Note: the PDK is modified. The flow below ran on ASAP7 with modified .lib files, in which the cells' delays, pin capacitances and power were randomly rescaled. The results are therefore not those of the original ASAP7. The other PDK files (.lef, .gds, wire RC) are unchanged.

`config.mk`:
```
export PLATFORM = asap7
export DESIGN_NAME = mips32_mem_arbiter
export DESIGN_NICKNAME = d
export VERILOG_FILES = /design/src/rtl/mips32_mem_arbiter.sv
export SDC_FILE = /design/constraint.sdc
export NUM_CORES = 1
export LEC_CHECK = 0
export BUFFER_PORTS_ARGS = -buffer_cell BUFx2_ASAP7_75t_R
export CAP_MARGIN = 20
export CELL_PAD_IN_SITES_DETAIL_PLACEMENT = 1
export CELL_PAD_IN_SITES_GLOBAL_PLACEMENT = 1
export CORE_MARGIN = 1.5
export CORE_UTILIZATION = 26
export CORNER = WC
export CTS_CLUSTER_DIAMETER = 20
export DETAILED_ROUTE_END_ITERATION = 12
export PLACE_DENSITY = 0.89
export SYNTH_ARGS = -nofsm -noshare
export SYNTH_HDL_FRONTEND = slang
export SYNTH_SLANG_ARGS = --single-unit
export WC_NLDM_LIB_FILES = /design/modified/asap7sc7p5t_AO_RVT_SS_nldm_211120.lib /design/modified/asap7sc7p5t_INVBUF_RVT_SS_nldm_220122.lib /design/modified/asap7sc7p5t_OA_RVT_SS_nldm_211120.lib /design/modified/asap7sc7p5t_SIMPLE_RVT_SS_nldm_211120.lib /design/modified/asap7sc7p5t_SEQ_RVT_SS_nldm_220123.lib
```
`constraint.sdc`:
```
# times in ps, capacitances in fF
create_clock -name clk1_i -period 355 [get_ports clk1_i]
set_input_delay 71 -clock clk1_i [delete_from_list [all_inputs] [get_ports clk1_i]]
set_output_delay 71 -clock clk1_i [all_outputs]
set_load 2 [all_outputs]
```
`src/rtl/mips32_mem_arbiter.sv`:
```
// Single-port memory arbiter sharing unified memory between instruction fetch (IF)
// and data load/store (D); D has priority, a starvation counter guarantees IF progress.
module mips32_mem_arbiter #(
    parameter int unsigned AW         = 10,
    parameter int unsigned DW         = 32,
    parameter int unsigned STARVE_MAX = 4
) (
    input  logic          clk1_i,
    input  logic          rst_n_i,
    input  logic          halted_i,

    input  logic          if_req_i,
    input  logic [AW-1:0] if_addr_i,
    output logic          if_gnt_o,
    output logic          if_rvalid_o,
    output logic [DW-1:0] if_rdata_o,

    input  logic          d_req_i,
    input  logic          d_we_i,
    input  logic [AW-1:0] d_addr_i,
    input  logic [DW-1:0] d_wdata_i,
    output logic          d_gnt_o,
    output logic          d_rvalid_o,
    output logic [DW-1:0] d_rdata_o,

    output logic          mem_en_o,
    output logic          mem_we_o,
    output logic [AW-1:0] mem_addr_o,
    output logic [DW-1:0] mem_wdata_o,
    input  logic [DW-1:0] mem_rdata_i
);

    localparam logic [3:0] StarveMax = 4'(STARVE_MAX);

    typedef enum logic [1:0] {
        OwnNone = 2'd0,
        OwnIf   = 2'd1,
        OwnD    = 2'd2
    } own_e;

    logic [3:0] starve_cnt_q, starve_cnt_d;
    own_e       rd_own_q, rd_own_d;

    logic if_elig;
    logic d_elig;
    logic force_if;
    logic if_win;
    logic d_win;

    // Winner selection: a saturated starvation counter overrides D priority.
    always_comb begin
        if_elig  = if_req_i && !halted_i;
        d_elig   = d_req_i;
        force_if = (starve_cnt_q == StarveMax);
        if_win   = 1'b0;
        d_win    = 1'b0;
        if (force_if && if_elig) begin
            if_win = 1'b1;
        end else if (d_elig) begin
            d_win = 1'b1;
        end else if (if_elig) begin
            if_win = 1'b1;
        end
    end

    always_comb begin
        if_gnt_o    = if_win;
        d_gnt_o     = d_win;
        mem_en_o    = if_win | d_win;
        mem_we_o    = d_win & d_we_i;
        mem_addr_o  = '0;
        mem_wdata_o = '0;
        if (if_win) begin
            mem_addr_o = if_addr_i;
        end else if (d_win) begin
            mem_addr_o  = d_addr_i;
            mem_wdata_o = d_wdata_i;
        end
    end

    always_comb begin
        starve_cnt_d = starve_cnt_q;
        if (if_win || !if_req_i || halted_i) begin
            starve_cnt_d = 4'd0;
        end else if (if_elig && (starve_cnt_q != StarveMax)) begin
            starve_cnt_d = starve_cnt_q + 4'd1;
        end
    end

    always_comb begin
        rd_own_d = OwnNone;
        if (if_win) begin
            rd_own_d = OwnIf;
        end else if (d_win && !d_we_i) begin
            rd_own_d = OwnD;
        end
    end

    always_ff @(posedge clk1_i or negedge rst_n_i) begin
        if (!rst_n_i) begin
            starve_cnt_q <= 4'd0;
            rd_own_q     <= OwnNone;
        end else begin
            starve_cnt_q <= starve_cnt_d;
            rd_own_q     <= rd_own_d;
        end
    end

    // Read data is gated so the idle requester always sees zero.
    always_comb begin
        if_rvalid_o = (rd_own_q == OwnIf);
        d_rvalid_o  = (rd_own_q == OwnD);
        if_rdata_o  = if_rvalid_o ? mem_rdata_i : '0;
        d_rdata_o   = d_rvalid_o ? mem_rdata_i : '0;
    end

endmodule

```
`asap7_excerpts/config.mk`:
```
# Excerpt of asap7/config.mk
# The design's config.mk overrides what is set with ?=.
export DONT_USE_CELLS          = *x1p*_ASAP7* *xp*_ASAP7*
export DONT_USE_CELLS          += SDF* ICG*
export MIN_ROUTING_LAYER       ?= M2
export MIN_CLK_ROUTING_LAYER   ?= M4
export MAX_ROUTING_LAYER       ?= M7
```
`asap7_excerpts/tech.lef`:
```
# Excerpt of asap7/lef/asap7_tech_1x_201209.lef
LAYER M2
  TYPE ROUTING ;
  DIRECTION HORIZONTAL ;
  WIDTH 0.018 ;
  PITCH 0.045 0.036 ;
END M2
LAYER M3
  TYPE ROUTING ;
  DIRECTION VERTICAL ;
  PITCH 0.036 ;
  WIDTH 0.018 ;
END M3
LAYER M4
  TYPE ROUTING ;
  DIRECTION HORIZONTAL ;
  PITCH 0.048 ;
  WIDTH 0.024 ;
END M4
LAYER M5
  TYPE ROUTING ;
  DIRECTION VERTICAL ;
  PITCH 0.048 ;
  WIDTH 0.024 ;
END M5
LAYER M6
  TYPE ROUTING ;
  DIRECTION HORIZONTAL ;
  PITCH 0.064 ;
  WIDTH 0.032 ;
END M6
LAYER M7
  TYPE ROUTING ;
  DIRECTION VERTICAL ;
  PITCH 0.064 ;
  WIDTH 0.032 ;
  TYPE ROUTING ;
  DIRECTION VERTICAL ;
END M7
# Excerpt of asap7/lef/asap7sc7p5t_28_R_1x_220121a.lef
SITE asap7sc7p5t
  CLASS CORE ;
  SIZE 0.054 BY 0.270 ;
END asap7sc7p5t
```
`asap7_excerpts/setRC.tcl`:
```
# Excerpt of asap7/setRC.tcl
# Resistance in kohm and capacitance in fF, per um of wire. Final timing uses extracted values instead.
set_layer_rc -layer M2 -resistance 4.62311E-02 -capacitance 1.84542E-01
set_layer_rc -layer M3 -resistance 3.63251E-02 -capacitance 1.53955E-01
set_layer_rc -layer M4 -resistance 2.03083E-02 -capacitance 1.89434E-01
set_layer_rc -layer M5 -resistance 1.93005E-02 -capacitance 1.71593E-01
set_layer_rc -layer M6 -resistance 1.18619E-02 -capacitance 1.76146E-01
set_layer_rc -layer M7 -resistance 1.25311E-02 -capacitance 1.47030E-01
set_wire_rc -signal -resistance 3.23151E-02 -capacitance 1.73323E-01
set_wire_rc -clock -resistance 5.13971E-02 -capacitance 1.44549E-01
```
`asap7_excerpts/modified/cells.lib`:
```
/* modified .lib: these are not the original PDK's values */
/* An excerpt, not the whole library; the values are the modified ones that the flow read. It holds,
   for a selection of cell families, the type with the most instances after synthesis of the first
   run. It also covers part of the worst setup path after layout of the first run. Delay tables are
   given for some arcs of that path, cut to the rows and columns near its slews and loads. Further
   tables are examples, with their first few index points only. All files have the units and
   conditions of the first. Other cells, attributes and tables are omitted. */
/* /design/modified/asap7sc7p5t_AO_RVT_SS_nldm_211120.lib (modified) */
library (asap7sc7p5t_AO_RVT_SS_nldm_211120) {
  delay_model : table_lookup;
  capacitive_load_unit (1,ff);
  leakage_power_unit : "1pW";
  time_unit : "1ps";
  voltage_unit : "1V";
  nom_voltage : 0.63;
  lu_table_template (delay_template_7x7_x1) {
    variable_1 : input_net_transition;
    variable_2 : total_output_net_capacitance;
  }
  cell (AO32x1_ASAP7_75t_R) {
    area : 0.11664;
    leakage_power () {
      value : 3333.53;
    }
    pin (Y) {
      direction : output;
      function : "(A1 * A2 * A3) + (B1 * B2)";
      timing () {
        related_pin : "A1";
        timing_sense : positive_unate;
        timing_type : combinational;
        cell_rise (delay_template_7x7_x1) {
          index_1 ("5, 10");
          index_2 ("0.72, 1.44");
          values ( \
            "18.4819, 21.8409", \
            "19.2593, 22.627" \
          );
        }
      }
    }
    pin (A1) {
      direction : input;
      capacitance : 0.336224;
    }
    pin (A2) {
      direction : input;
      capacitance : 0.275655;
    }
    pin (A3) {
      direction : input;
      capacitance : 0.310431;
    }
    pin (B1) {
      direction : input;
      capacitance : 0.299082;
    }
    pin (B2) {
      direction : input;
      capacitance : 0.268628;
    }
  }
}
/* /design/modified/asap7sc7p5t_INVBUF_RVT_SS_nldm_220122.lib (modified) */
library (asap7sc7p5t_INVBUF_RVT_SS_nldm_211120) {
  lu_table_template (delay_template_7x7_x1) {
    variable_1 : input_net_transition;
    variable_2 : total_output_net_capacitance;
  }
  power_lut_template (power_template_7x7_x1) {
    variable_1 : input_transition_time;
    variable_2 : total_output_net_capacitance;
  }
  cell (BUFx2_ASAP7_75t_R) {
    area : 0.0729;
    leakage_power () {
      value : 3639.79;
    }
    pin (Y) {
      direction : output;
      function : "A";
      internal_power () {
        related_pin : "A";
        rise_power (power_template_7x7_x1) {
          index_1 ("5, 10");
          index_2 ("1.44, 2.88, 5.76");
          values ( \
            "0.167059, 0.174669, 0.180623", \
            "0.16475, 0.172104, 0.178122" \
          );
        }
      }
    }
    pin (A) {
      direction : input;
      capacitance : 0.359615;
    }
  }
  cell (BUFx3_ASAP7_75t_R) {
    area : 0.08748;
    pin (Y) {
      direction : output;
      function : "A";
      timing () {
        related_pin : "A";
        timing_sense : positive_unate;
        timing_type : combinational;
        cell_fall (delay_template_7x7_x1) {
          index_1 ("10, 20, 40");
          index_2 ("1.44, 2.88, 5.76");
          values ( \
            "21.4099, 24.153, 28.7216", \
            "24.37, 27.1158, 31.6956", \
            "30.0018, 32.7267, 37.3237" \
          );
        }
      }
    }
    pin (A) {
      direction : input;
      capacitance : 0.417272;
    }
  }
  cell (BUFx6f_ASAP7_75t_R) {
    area : 0.1458;
    pin (Y) {
      direction : output;
      function : "A";
      timing () {
        related_pin : "A";
        timing_sense : positive_unate;
        timing_type : combinational;
        cell_fall (delay_template_7x7_x1) {
          index_1 ("40, 80");
          index_2 ("5.76, 11.52");
          values ( \
            "31.6679, 36.2169", \
            "40.0823, 44.9027" \
          );
        }
      }
    }
    pin (A) {
      direction : input;
      capacitance : 0.79466;
    }
  }
  cell (INVx1_ASAP7_75t_R) {
    area : 0.04374;
    leakage_power () {
      value : 1272.88;
    }
    pin (Y) {
      direction : output;
      function : "!A";
      timing () {
        related_pin : "A";
        timing_sense : negative_unate;
        timing_type : combinational;
        cell_rise (delay_template_7x7_x1) {
          index_1 ("5, 10");
          index_2 ("0.72, 1.44");
          values ( \
            "5.96162, 8.77398", \
            "7.0233, 9.85506" \
          );
        }
      }
    }
    pin (A) {
      direction : input;
      capacitance : 0.457225;
    }
  }
}
/* /design/modified/asap7sc7p5t_OA_RVT_SS_nldm_211120.lib (modified) */
library (asap7sc7p5t_OA_RVT_SS_nldm_211120) {
  lu_table_template (delay_template_7x7_x1) {
    variable_1 : input_net_transition;
    variable_2 : total_output_net_capacitance;
  }
  cell (OA31x2_ASAP7_75t_R) {
    area : 0.2187;
    leakage_power () {
      value : 3271.48;
    }
    pin (Y) {
      direction : output;
      function : "(A1 * B1) + (A2 * B1) + (A3 * B1)";
      timing () {
        related_pin : "A1";
        timing_sense : positive_unate;
        timing_type : combinational;
        cell_rise (delay_template_7x7_x1) {
          index_1 ("5, 10");
          index_2 ("1.44, 2.88");
          values ( \
            "27.2952, 31.6661", \
            "28.2952, 32.6796" \
          );
        }
      }
    }
    pin (A1) {
      direction : input;
      capacitance : 0.771881;
    }
    pin (A2) {
      direction : input;
      capacitance : 0.775884;
    }
    pin (A3) {
      direction : input;
      capacitance : 0.943845;
    }
    pin (B1) {
      direction : input;
      capacitance : 0.438189;
    }
  }
}
/* /design/modified/asap7sc7p5t_SIMPLE_RVT_SS_nldm_211120.lib (modified) */
library (asap7sc7p5t_SIMPLE_RVT_SS_nldm_211120) {
  lu_table_template (delay_template_7x7_x1) {
    variable_1 : input_net_transition;
    variable_2 : total_output_net_capacitance;
  }
  power_lut_template (power_template_7x7_x1) {
    variable_1 : input_transition_time;
    variable_2 : total_output_net_capacitance;
  }
  cell (AND3x1_ASAP7_75t_R) {
    area : 0.08748;
    leakage_power () {
      value : 3287;
    }
    pin (Y) {
      direction : output;
      function : "(A * B * C)";
      timing () {
        related_pin : "C";
        timing_sense : positive_unate;
        timing_type : combinational;
        cell_fall (delay_template_7x7_x1) {
          index_1 ("10, 20, 40");
          index_2 ("0.72, 1.44, 2.88");
          values ( \
            "21.0456, 24.6268, 31.1102", \
            "24.2509, 27.8267, 34.3267", \
            "29.996, 33.5991, 40.1134" \
          );
        }
      }
      internal_power () {
        related_pin : "C";
        rise_power (power_template_7x7_x1) {
          index_1 ("5, 10");
          index_2 ("0.72, 1.44");
          values ( \
            "0.134888, 0.1399", \
            "0.131668, 0.13657" \
          );
        }
      }
    }
    pin (A) {
      direction : input;
      capacitance : 0.416988;
    }
    pin (B) {
      direction : input;
      capacitance : 0.388461;
    }
    pin (C) {
      direction : input;
      capacitance : 0.387861;
    }
  }
  cell (NAND2x2_ASAP7_75t_R) {
    area : 0.1458;
    leakage_power () {
      value : 4161.17;
    }
    pin (Y) {
      direction : output;
      function : "(!A) + (!B)";
      timing () {
        related_pin : "A";
        timing_sense : negative_unate;
        timing_type : combinational;
        cell_fall (delay_template_7x7_x1) {
          index_1 ("40, 80");
          index_2 ("1.44, 2.88, 5.76");
          values ( \
            "11.757, 14.4762, 19.206", \
            "14.9371, 18.4863, 24.3471" \
          );
        }
      }
    }
    pin (A) {
      direction : input;
      capacitance : 1.77331;
    }
    pin (B) {
      direction : input;
      capacitance : 1.89184;
    }
  }
  cell (OR5x1_ASAP7_75t_R) {
    area : 0.11664;
    leakage_power () {
      value : 1361.82;
    }
    pin (Y) {
      direction : output;
      function : "(A) + (B) + (C) + (D) + (E)";
      timing () {
        related_pin : "C";
        timing_sense : positive_unate;
        timing_type : combinational;
        cell_fall (delay_template_7x7_x1) {
          index_1 ("10, 20, 40");
          index_2 ("2.88, 5.76, 11.52");
          values ( \
            "68.3854, 82.6387, 107.077", \
            "69.8091, 84.1247, 108.537", \
            "72.5058, 86.7768, 111.199" \
          );
        }
      }
    }
    pin (A) {
      direction : input;
      capacitance : 0.425091;
    }
    pin (B) {
      direction : input;
      capacitance : 0.38257;
    }
    pin (C) {
      direction : input;
      capacitance : 0.381211;
    }
    pin (D) {
      direction : input;
      capacitance : 0.382337;
    }
    pin (E) {
      direction : input;
      capacitance : 0.41507;
    }
  }
  cell (TIEHIx1_ASAP7_75t_R) {
    area : 0.04374;
    leakage_power () {
      value : 2.2119;
    }
    pin (H) {
      direction : output;
      function : "1";
    }
  }
  cell (XNOR2x2_ASAP7_75t_R) {
    area : 0.16038;
    leakage_power () {
      value : 3870.35;
    }
    pin (Y) {
      direction : output;
      function : "(A * B) + (!A * !B)";
      timing () {
        related_pin : "A";
        timing_sense : positive_unate;
        timing_type : combinational;
        when : "B";
        cell_rise (delay_template_7x7_x1) {
          index_1 ("5, 10");
          index_2 ("1.44, 2.88, 5.76");
          values ( \
            "18.691, 22.1405, 28.1005", \
            "19.4667, 22.9174, 28.878" \
          );
        }
      }
    }
    pin (A) {
      direction : input;
      capacitance : 0.902191;
    }
    pin (B) {
      direction : input;
      capacitance : 0.858791;
    }
  }
}
/* /design/modified/asap7sc7p5t_SEQ_RVT_SS_nldm_220123.lib (modified) */
library (asap7sc7p5t_SEQ_RVT_SS_nldm_220123) {
  lu_table_template (delay_template_7x7) {
    variable_1 : input_net_transition;
    variable_2 : total_output_net_capacitance;
  }
  power_lut_template (passive_power_template_7x1) {
    variable_1 : input_transition_time;
  }
  cell (DFFASRHQNx1_ASAP7_75t_R) {
    area : 0.37908;
    leakage_power () {
      value : 6286.89;
    }
    pin (QN) {
      direction : output;
      function : "IQN";
      timing () {
        related_pin : "CLK";
        timing_sense : non_unate;
        timing_type : rising_edge;
        cell_rise (delay_template_7x7) {
          index_1 ("10, 20");
          index_2 ("1.44, 2.88");
          values ( \
            "73.4428, 85.0344", \
            "76.6472, 88.2403" \
          );
        }
      }
    }
    pin (CLK) {
      direction : input;
      capacitance : 0.381904;
      internal_power () {
        when : "(!D * !RESETN * !SETN * !QN)";
        rise_power (passive_power_template_7x1) {
          index_1 ("5, 10");
          values ( \
            "0.250476, 0.248621" \
          );
        }
      }
    }
    pin (D) {
      direction : input;
      capacitance : 0.464474;
    }
    pin (RESETN) {
      direction : input;
      capacitance : 0.619542;
    }
    pin (SETN) {
      direction : input;
      capacitance : 0.903241;
    }
    ff (IQN,IQNN) {
      clear : "!SETN";
      clocked_on : "CLK";
      next_state : "!D";
      preset : "!RESETN";
    }
  }
}
```
The following results are with the modified .lib, not the original.
The excerpt's cells in the synthesized netlist of the first run

Cells by type:

| library cell    | number | area (sq um) |
|---|---|---|
| AND3x1          | 111    | 9.710 |
| BUFx2           | 96     | 6.998 |
| BUFx3           | 29     | 2.537 |
| BUFx6f          | 17     | 2.479 |
| AO32x1          | 10     | 1.166 |
| INVx1           | 8      | 0.350 |
| DFFASRHQNx1     | 6      | 2.274 |
| OA31x2          | 1      | 0.219 |
| XNOR2x2         | 1      | 0.160 |
| NAND2x2         | 1      | 0.146 |
| OR5x1           | 1      | 0.117 |
| TIEHIx1         | 1      | 0.044 |
| other types (7) | 12     | 1.312 |
| total           | 294    | 27.512 |

Slew, load and delay along the final worst setup path of the first run

Loads are pin plus wire capacitance. Wire resistance can move a delay away from a plain table lookup.

Path type: reg-to-output
Launch clock arrival: 40.3 ps

Arc by arc:

| library cell | pins      | transitions  | input wire delay (ps) | input slew (ps) | fanout | load (fF) | arc delay (ps) | arrival at the output (ps) |
|---|---|---|---|---|---|---|---|---|
| DFFASRHQNx1  | CLK -> QN | rise -> rise | 0.0                   | 15.7            | 2      | 2.73      | 85.6           | 125.9 |
| NAND2x2      | A -> Y    | rise -> fall | 0.2                   | 52.1            | 2      | 1.70      | 13.2           | 139.3 |
| OR5x1        | C -> Y    | fall -> fall | 0.1                   | 14.7            | 3      | 3.16      | 70.4           | 209.8 |
| BUFx6f       | A -> Y    | fall -> fall | 0.2                   | 41.6            | 22     | 11.04     | 35.1           | 245.2 |
| AND3x1       | C -> Y    | fall -> fall | 2.2                   | 23.8            | 1      | 0.73      | 25.4           | 272.7 |
| BUFx3        | A -> Y    | fall -> fall | 0.1                   | 12.2            | 1      | 2.41      | 23.8           | 296.6 |

Arrival: 296.9 ps
Required time: 284.0 ps
Slack: -12.9 ps

The following results are with the modified .lib, not the original.
==> run summary, run 1 <==
Sequential cell fraction of total power -> 0.119
Critical path type -> flip-flop to output pin
Critical path endpoint category -> output pin
Total global routing overflow -> 0
CTS buffer count -> 3
Final Slew Violations -> 0
Period Utilization, post-route -> 1.04
Largest fanout of any net on the critical path -> 22
First-pass iteration count of the detailed router -> 4
Total routed wirelength -> 1030 microns
M3 layer usage reported by global route -> 0.113
Power share of the clock group -> 0.131
Syn avg cell area -> 0.0936 sq um
Worst rel slew slack -> 0.788
Unrepaired setup endpoints after global routing -> yes
Post-CTS clock slew at the launch and capture registers of the worst setup and hold paths -> 16 ps
DR WL/cell -> 2.29 microns
Launching element type of the critical path -> flip-flop
Fraction of power spent switching nets -> 0.309
TritonCTS sink count -> 6
Highest attainable clock frequency -> 2720 MHz
Ant diodes -> 0
Final setup violating endpoints -> 44
Largest cells by area after synthesis -> AND3x1 (35%), BUFx2 (25%), BUFx3 (9.2%)
Post-layout power -> 0.0998 mW
Die outline height -> 13.3 microns
M2 Usage GRT -> 0.115
Power Density -> 2750 nW/um^2
Maximum level of the CTS H-tree -> 1
Cell type contributing the most total cell area after synthesis -> AND3x1
Number of cells produced by synthesis -> 294
Initial detailed-routing violation count -> 62
Top-level I/O count -> 202
Final WS setup -> -12.9 ps
Internal power component -> 0.0678 mW
Most common library cell in the layout ignoring fill and taps -> BUFx2
Number of cells in the design after placement -> 443
Critical path arrival -> 297 ps
Sequential element share of the synthesized area -> 0.0827
HPWL after detailed placement -> 853 microns
Post-cts hold buffer count -> 0
Post-route non-filler standard cell count -> 449
Commonest cells after routing, fill and taps aside -> BUFx2 (159), AND3x1 (111), BUFx3 (34), BUFx6f (23), AO32x1 (10)
Post-route clock skew -> 2.41 ps
Maximum capacitance violations -> 0
Worst slew pin tran -> 67.9 ps
Layout net count -> 467
Buffer levels on the longest clock path -> 2
Leak -> 1090 nW
Root buffer cell -> BUFx2
Last weighted congestion value of the routability-driven placer -> 0.551
Failing checks -> setup timing
Die area -> 177 sq um
Row count -> 37
Portion of synthesized cell area occupied by the leading cell type -> 0.353
Post-DR vias/cell -> 6.15
Result of the run -> finished, violations left
Post-route antenna net violation count -> 0
Initial standard-cell utilization of the core -> 0.268
First-pass GRT wire length -> 1460 microns
NetSw -> 0.0309 mW
Number of global-route vias before repair -> 2,703
Number of input and output port buffers inserted -> 201
Total via count after detailed routing -> 2,760
Worst vdd rail ir drop -> 0.000661 V
Yosys warning total -> 1
Worst hold path type -> input pin to async pin
Count of final hold-check violations -> 0
Worst Hold Slack -> 25.9 ps
Clock Latency Late Sink -> 40 ps
Post-synth cell types -> 19
Share of final-layout standard cells stronger than drive strength 1 -> 0.611
Tot GR Track Use -> 0.0633
Post-Synthesis Cell Area -> 27.5 sq um
Comb pwr share -> 0.750
Pin count of the biggest net entering global routing -> 45
Yosys reg bits -> 6
DRC Markers -> 0
CP required -> 284 ps
Core region area -> 102 sq um
M4 Resource Use GR -> 0.0428
Synth-to-layout area growth -> 32.1%
Final period demand of the worst path -> 368 ps
Most congested layer reported by global routing -> M2
Final sum of negative setup slack -> -443 ps
Clock tree from TritonCTS -> done
Horizontal die dimension -> 13.3 microns
worst paths after layout:
kind	startpoint	to	slack [ps]	cells after the start
worst max-delay path	starve_cnt_q[1]	mem_wdata_o[20]	-13	5
worst min-delay path	rst_n_i	rd_own_q[0]	26	1
worst max register to register	starve_cnt_q[1]	starve_cnt_q[3]	94	5
worst min register to register	starve_cnt_q[2]	starve_cnt_q[2]	102	3
max in group asynchronous	rst_n_i	starve_cnt_q[3]	316	1
min in group clk1_i	d_we_i	rd_own_q[1]	52	3
power by group through the flow:
stage	registers [mW]	clock network, mW	logic [mW]
2_1_floorplan	0.0119	0	0.0541
3_3_place_gp	0.0121	0	0.0681
3_5_place_dp	0.0121	0	0.0691
4_1_cts	0.0119	0.0132	0.0748
5_1_grt	0.0119	0.0137	0.0780
6_report	0.0119	0.0130	0.0748
cell usage after synthesis:
cell type,n
OR5x1,1
AND2x2,6
NAND2x2,1
OAI21x1,1
OR3x1,1
DFFASRHQNx1,6
AO31x2,1
AO32x1,10
BUFx6f,17
BUFx2,96
AND4x1,1
AO21x1,1
INVx1,8
BUFx3,29
AND3x1,111
XNOR2x2,1
XOR2x2,1
TIEHIx1,1
OA31x2,1
per-stage QoR:
stage / instance area [sq um] / setup slack [ps] / utilization
global route: 36.3 / -20.1 / 0.355
global placement: 34.1 / 31.0 / 0.333
finish: 36.3 / -12.9 / 0.355
floorplan: 27.7 / 35.6 / -
CTS: 35.8 / -10.8 / 0.350
detailed placement: 34.1 / 29.7 / 0.333
final cells by class:
class | count | area (sq um)
fill | 721 | 66.1
timing repair buffer | 214 | 18.0
multi-input combinational | 138 | 13.1
sequential | 6 | 2.27
tap | 74 | 2.16
inverter | 8 | 0.350
tie | 6 | 0.262
clock buffer | 3 | 0.219
metal layers:
metal / up-vias / wire length (microns) / share of wire
M7: - / 0 / 0
M6: 4 / 0 / 0
M5: 4 / 120 / 0.12
M4: 104 / 149 / 0.14
M3: 260 / 417 / 0.41
M2: 1345 / 340 / 0.33
M1: 1043 / - / -
sequential cells by signal, summed over array words and instances (netlist names):
| signal | flops |
|---|---|
| rd_own_q | 2 |
| starve_cnt_q | 4 |
worst max-delay path, cell delays in order, from the launching register on:
cell,delay [ps]
DFFASRHQNx1,86
NAND2x2,13
OR5x1,70
BUFx6f,35
AND3x1,25
BUFx3,24
cells by family after synthesis:
logic type                count (synthesis)  synth area share
xor gates and xnor gates                  2            0.0117
buffers and inverters                   150             0.449
DFF                                       6            0.0827
and+or+nand+nor                         121             0.388
AOI/OAI and AO/OA                        14            0.0662
other                                     1           0.00159
what timing repair did:
| item | 4_1_cts | 5_1_grt |
|---|---|---|
| gates resized for setup | 56 | 5 |
| pin swaps | 1 | 2 |
| cloned | 0 | 2 |
| setup buffers | 1 | 0 |
| endpoints found under the setup margin | 44 | 45 |
Note: power is estimated with default switching activity, not from simulation.
==> inputs of run 2 (changes only) <==
--- a/config.mk
+++ b/config.mk
@@ -17,2 +17,3 @@
 export PLACE_DENSITY = 0.89
+export RECOVER_POWER = 25
 export SYNTH_ARGS = -nofsm -noshare
--- a/constraint.sdc
+++ b/constraint.sdc
@@ -4,2 +4,2 @@
 set_output_delay 71 -clock clk1_i [all_outputs]
-set_load 2 [all_outputs]
+set_load 0.5 [all_outputs]
The following results are with the modified .lib, not the original.
==> run 2 against run 1 <==
  * Worst hold slack worse by 0.10 ps
  * Final cell count grew 0.89%
  * Clock skew decreased by 0.51 ps
  * Power decreased by 10%
  * Critical path depth up 1
  * The run still ends with setup timing unresolved
  * Core utilization up 0.13 points
  * Die area stayed put
  * Register-to-register slack improved by 17 ps
  * Setup slack worse by 2.8 ps
  * Final area grew 0.36%
  * Sequential share of layout area hardly changed
==> run summary, run 2 (same netlist as run 1, synthesis figures left out) <==
Result of the run -> finished, violations left
Failing checks -> setup timing
Clock tree from TritonCTS -> done
Initial standard-cell utilization of the core -> 0.268
Routed wire length on M3 -> 416 microns
Highest attainable clock frequency -> 2700 MHz
Final Slew Violations -> 0
Clock Latency Late Sink -> 40 ps
TritonCTS sink count -> 6
Top-level I/O count -> 202
Total routed wirelength -> 1020 microns
Register bank with the most flops -> starve_cnt_q
Worst slew pin tran -> 71.9 ps
Leak -> 1110 nW
Tot GR Track Use -> 0.0619
DRC Markers -> 0
Pin count of the biggest net entering global routing -> 45
Synth-to-layout area growth -> 32.6%
Launching element type of the critical path -> flip-flop
Worst rel slew slack -> 0.775
Most common library cell in the layout ignoring fill and taps -> BUFx2
Horizontal die dimension -> 13.3 microns
Commonest cells after routing, fill and taps aside -> BUFx2 (160), AND3x1 (111), BUFx3 (43), BUFx6f (16), AO32x1 (10)
Root buffer cell -> BUFx2
Total global routing overflow -> 0
Ant diodes -> 0
HPWL after detailed placement -> 837 microns
Final setup violating endpoints -> 44
Wire length on M4 -> 142 microns
Utilization after layout -> 0.356
DR WL/cell -> 2.26 microns
Worst setup slack before clock tree synthesis -> 31.2 ps
Unrepaired setup endpoints after global routing -> yes
Maximum capacitance violations -> 0
Period Utilization, post-route -> 1.04
Initial detailed-routing violation count -> 44
Worst vdd rail ir drop -> 0.000613 V
Post-CTS clock slew at the launch and capture registers of the worst setup and hold paths -> 15 ps
Post-route antenna net violation count -> 0
Final period demand of the worst path -> 371 ps
Die area -> 177 sq um
Layout net count -> 471
Worst hold path type -> input pin to async pin
Final WS setup -> -15.7 ps
Share of final-layout standard cells stronger than drive strength 1 -> 0.615
Chain of cells forming the critical path -> NAND2x2 > OR5x1 > BUFx6f > BUFx6f > AND3x1 > BUFx3
Instance area after placement -> 34.1 sq um
Total via count after detailed routing -> 2,723
Number of global-route vias before repair -> 2,635
Largest stage delay, worst path -> 87 ps
Critical path type -> flip-flop to output pin
Core region area -> 102 sq um
Post-route clock skew -> 1.90 ps
CP max-delay cell -> DFFASRHQNx1
Critical path endpoint category -> output pin
CTS buffer count -> 3
Row count -> 37
First-pass iteration count of the detailed router -> 3
Critical path arrival -> 300 ps
Maximum level of the CTS H-tree -> 1
Power Density -> 2460 nW/um^2
Most repeated library cell on the critical path -> BUFx6f
Post-cts hold buffer count -> 0
Finished Cell Area -> 36.5 sq um
Last weighted congestion value of the routability-driven placer -> 0.551
Largest registers -> starve_cnt_q (4), rd_own_q (2)
First-pass GRT wire length -> 1440 microns
Number of input and output port buffers inserted -> 201
Count of final hold-check violations -> 0
Number of flip-flops under the largest register name -> 4
Buf+Inv Stages, Crit Path -> 3
M2 wire length -> 341 microns
Post-DR vias/cell -> 6.01
CP required -> 284 ps
Buffer levels on the longest clock path -> 2
Die outline height -> 13.3 microns
Largest fanout of any net on the critical path -> 11
Worst path top cell family by delay -> simple AND/OR/NAND/NOR gates
## run 2: changes by cell type in the layout (fill, tap and decap cells not counted), sizes merged
| cell | delta |
|---|---|
| BUF | +5 |
| AO31 | -1 |
## run 2: per-layer routing
layer,GRT usage,part of all wire
M4,0.0410,0.14
M5,0.0474,0.12
M3,0.109,0.41
M2,0.112,0.33
M7,0,0
M6,0,0
## run 2: final timing paths
path	cells after the start	start	endpoint	slack [ps]
setup / recovery	6	starve_cnt_q[1]	mem_wdata_o[24]	-16
hold / removal	1	rst_n_i	rd_own_q[1]	26
setup reg to reg	4	starve_cnt_q[1]	starve_cnt_q[3]	111
hold reg to reg	3	starve_cnt_q[2]	starve_cnt_q[2]	102
max in group asynchronous	1	rst_n_i	starve_cnt_q[2]	317
min in group clk1_i	3	d_we_i	rd_own_q[1]	53
## run 2: where the power goes
part           switching [mW]  internal, mW  total, mW
Combinational          0.0178        0.0458     0.0647
Clock                 0.00492       0.00814     0.0131
Sequential           0.000283        0.0116     0.0119
## run 2: repair_timing
item | in CTS | in global routing
setup endpoints to repair | 44 | 44
setup buffers | 0 | 3
pin swaps | 0 | 17
gates resized for setup | 45 | 13
gates cloned | 0 | 4
## run 2: stage by stage
stage	hold slack, ps	TNS [ps]	cells	total power, mW
final	25.8	-561	453	0.0896
after detailed placement	69.6	0	443	0.0732
after global placement	69.3	0	443	0.0724
after floorplan	46.7	0	299	0.0581
after CTS	25.1	-277	446	0.0896
after global routing	25.1	-1021	453	0.0939
## run 2: final cells by class
class                   instances  area (sq um)
clock buffers                   3         0.219
fillers                       713          66.0
inverters                       8         0.350
multi-input cells             137          12.9
flip-flops and latches          6          2.27
well taps                      74          2.16
tie cells                       6         0.262
repair buffers                219          18.3
==> inputs of run 3 (changes only) <==
Clock period 355 ps to 380 ps, I/O delays scaled along.
The following results are with the modified .lib, not the original.
==> run 3 against run 2 <==
  * The flow now finishes without violations
  * Critical endpoint is now mem_addr_o[6]
  * Core utilization is 2.0 points lower
  * Sequential share of layout area increased by 0.37 points
  * Combinational power shrank 13%
  * Sequential power down 7%
  * Via count shrank 1.6%
==> run summary, run 3 (same netlist as run 1, synthesis figures left out) <==
Critical path type -> flip-flop to output pin
Layout filler cell count -> 710
Commonest cells after routing, fill and taps aside -> BUFx2 (204), AND3x1 (111), BUFx6f (11), AO32x1 (10), INVx1 (8)
Number of cells in the design after placement -> 442
Worst hold path type -> input pin to async pin
Last weighted congestion value of the routability-driven placer -> 0.542
Count of final hold-check violations -> 0
Total global routing overflow -> 0
Share of final-layout standard cells stronger than drive strength 1 -> 0.609
Worst vdd rail ir drop -> 0.000709 V
Result of the run -> finished, final reports clean
Area of the multi-input gates -> 12.8 sq um
Clock Latency Late Sink -> 39 ps
Row count -> 37
DRC Markers -> 0
CP required -> 304 ps
Die outline height -> 13.3 microns
Critical path endpoint category -> output pin
Tot GR Track Use -> 0.0616
Worst slew pin tran -> 170 ps
Sequential cell area -> 2.27 sq um
Horizontal die dimension -> 13.3 microns
Post-cts hold buffer count -> 0
Final setup violating endpoints -> 0
Maximum capacitance violations -> 0
Number of input and output port buffers inserted -> 201
Worst rel slew slack -> 0.469
Post-route non-filler standard cell count -> 447
Root buffer cell -> BUFx2
Clock tree from TritonCTS -> done
Highest attainable clock frequency -> 2720 MHz
Pin count of the biggest net entering global routing -> 45
Final WS setup -> 13.0 ps
Worst setup slack before clock tree synthesis -> 52.3 ps
Most common library cell in the layout ignoring fill and taps -> BUFx2
Final Slew Violations -> 0
Register bank with the most flops -> starve_cnt_q
First-pass GRT wire length -> 1440 microns
Ant diodes -> 0
Number of global-route vias before repair -> 2,656
DR WL/cell -> 2.20 microns
Post-CTS clock slew at the launch and capture registers of the worst setup and hold paths -> 14 ps
Leak -> 962 nW
Initial standard-cell utilization of the core -> 0.268
Layout net count -> 465
Largest registers -> starve_cnt_q (4), rd_own_q (2)
Utilization after layout -> 0.336
Core region area -> 102 sq um
Final period demand of the worst path -> 367 ps
Total routed wirelength -> 983 microns
CTS buffer count -> 3
Power Density -> 2290 nW/um^2
HPWL after detailed placement -> 853 microns
Maximum level of the CTS H-tree -> 1
Launching element type of the critical path -> flip-flop
Total via count after detailed routing -> 2,680
First-pass iteration count of the detailed router -> 3
Buffer levels on the longest clock path -> 2
Post-route antenna net violation count -> 0
Number of flip-flops under the largest register name -> 4
Die area -> 177 sq um
Top-level I/O count -> 202
Largest fanout of any net on the critical path -> 17
Post-DR vias/cell -> 6.00
Period Utilization, post-route -> 0.966
Initial detailed-routing violation count -> 85
Final sum of negative setup slack -> 0 ps
Post-route clock skew -> 1.58 ps
Critical path arrival -> 291 ps
TritonCTS sink count -> 6
Synth-to-layout area growth -> 25.2%
run 3: changes by cell type in the layout (fill, tap and decap cells not counted):
cell / previous run / this run
AND2x4: 1 / 0
BUFx3: 43 / 0
BUFx4: 0 / 1
BUFx2: 160 / 204
AND2x2: 5 / 6
BUFx6f: 16 / 11
BUFx12f: 3 / 0
run 3: path summary, 6_finish.rpt:
kind                                       from         endpoint  slack [ps]  depth (start not counted)
worst min register to register  starve_cnt_q[2]  starve_cnt_q[2]         103                          3
max in group asynchronous               rst_n_i  starve_cnt_q[2]         336                          1
worst min-delay path                    rst_n_i      rd_own_q[0]          32                          1
min in group clk1_i                      d_we_i      rd_own_q[1]          59                          3
worst max register to register  starve_cnt_q[1]  starve_cnt_q[3]         111                          5
worst max-delay path            starve_cnt_q[0]    mem_addr_o[6]          13                          5
run 3: report_power, final:
group / internal (mW) / leakage (nW) / switching [mW]
combinational: 0.0389 / 938 / 0.0162
clock: 0.00759 / 5.46 / 0.00421
sequential: 0.0108 / 18.0 / 0.000261
run 3: worst max-delay path, cell delays in order, from the launching register on:
cell and delay, ps:
DFFASRHQNx1 86, NAND2x2 13, OR5x1 69, BUFx6f 33, AO32x1 27, BUFx2 22
run 3: stage by stage:
step | cell area (sq um) | hold slack, ps | total power, mW
floorplan | 27.7 | 51.7 | 0.0544
global placement | 34.0 | 74.1 | 0.0670
detailed placement | 34.0 | 74.6 | 0.0679
CTS | 34.2 | 31.1 | 0.0800
global route | 34.5 | 30.5 | 0.0830
finish | 34.5 | 31.7 | 0.0789
run 3: final cells by class:
cell class	count	area share
sequential	6	0.0660
multi-input combinational	137	0.372
inverter	8	0.0102
tap	74	0.0626
tie	6	0.00762
clock buffer	3	0.00635
timing repair buffer	213	0.475
run 3: metal layers:
layer / vias up / track usage / wire length, microns
M1: 1036 / - / -
M2: 1270 / 0.110 / 314
M3: 263 / 0.108 / 384
M4: 107 / 0.0457 / 161
M5: 2 / 0.0440 / 122
M6: 2 / 0 / 0
M7: - / 0 / 0
run 3: repair_timing:
| item | 4_1_cts | 5_1_grt |
|---|---|---|
| endpoints found under the setup margin | 0 | 19 |
| hold endpoints to repair | 0 | 0 |
| resized for setup | 0 | 3 |
| setup buffers | 0 | 1 |
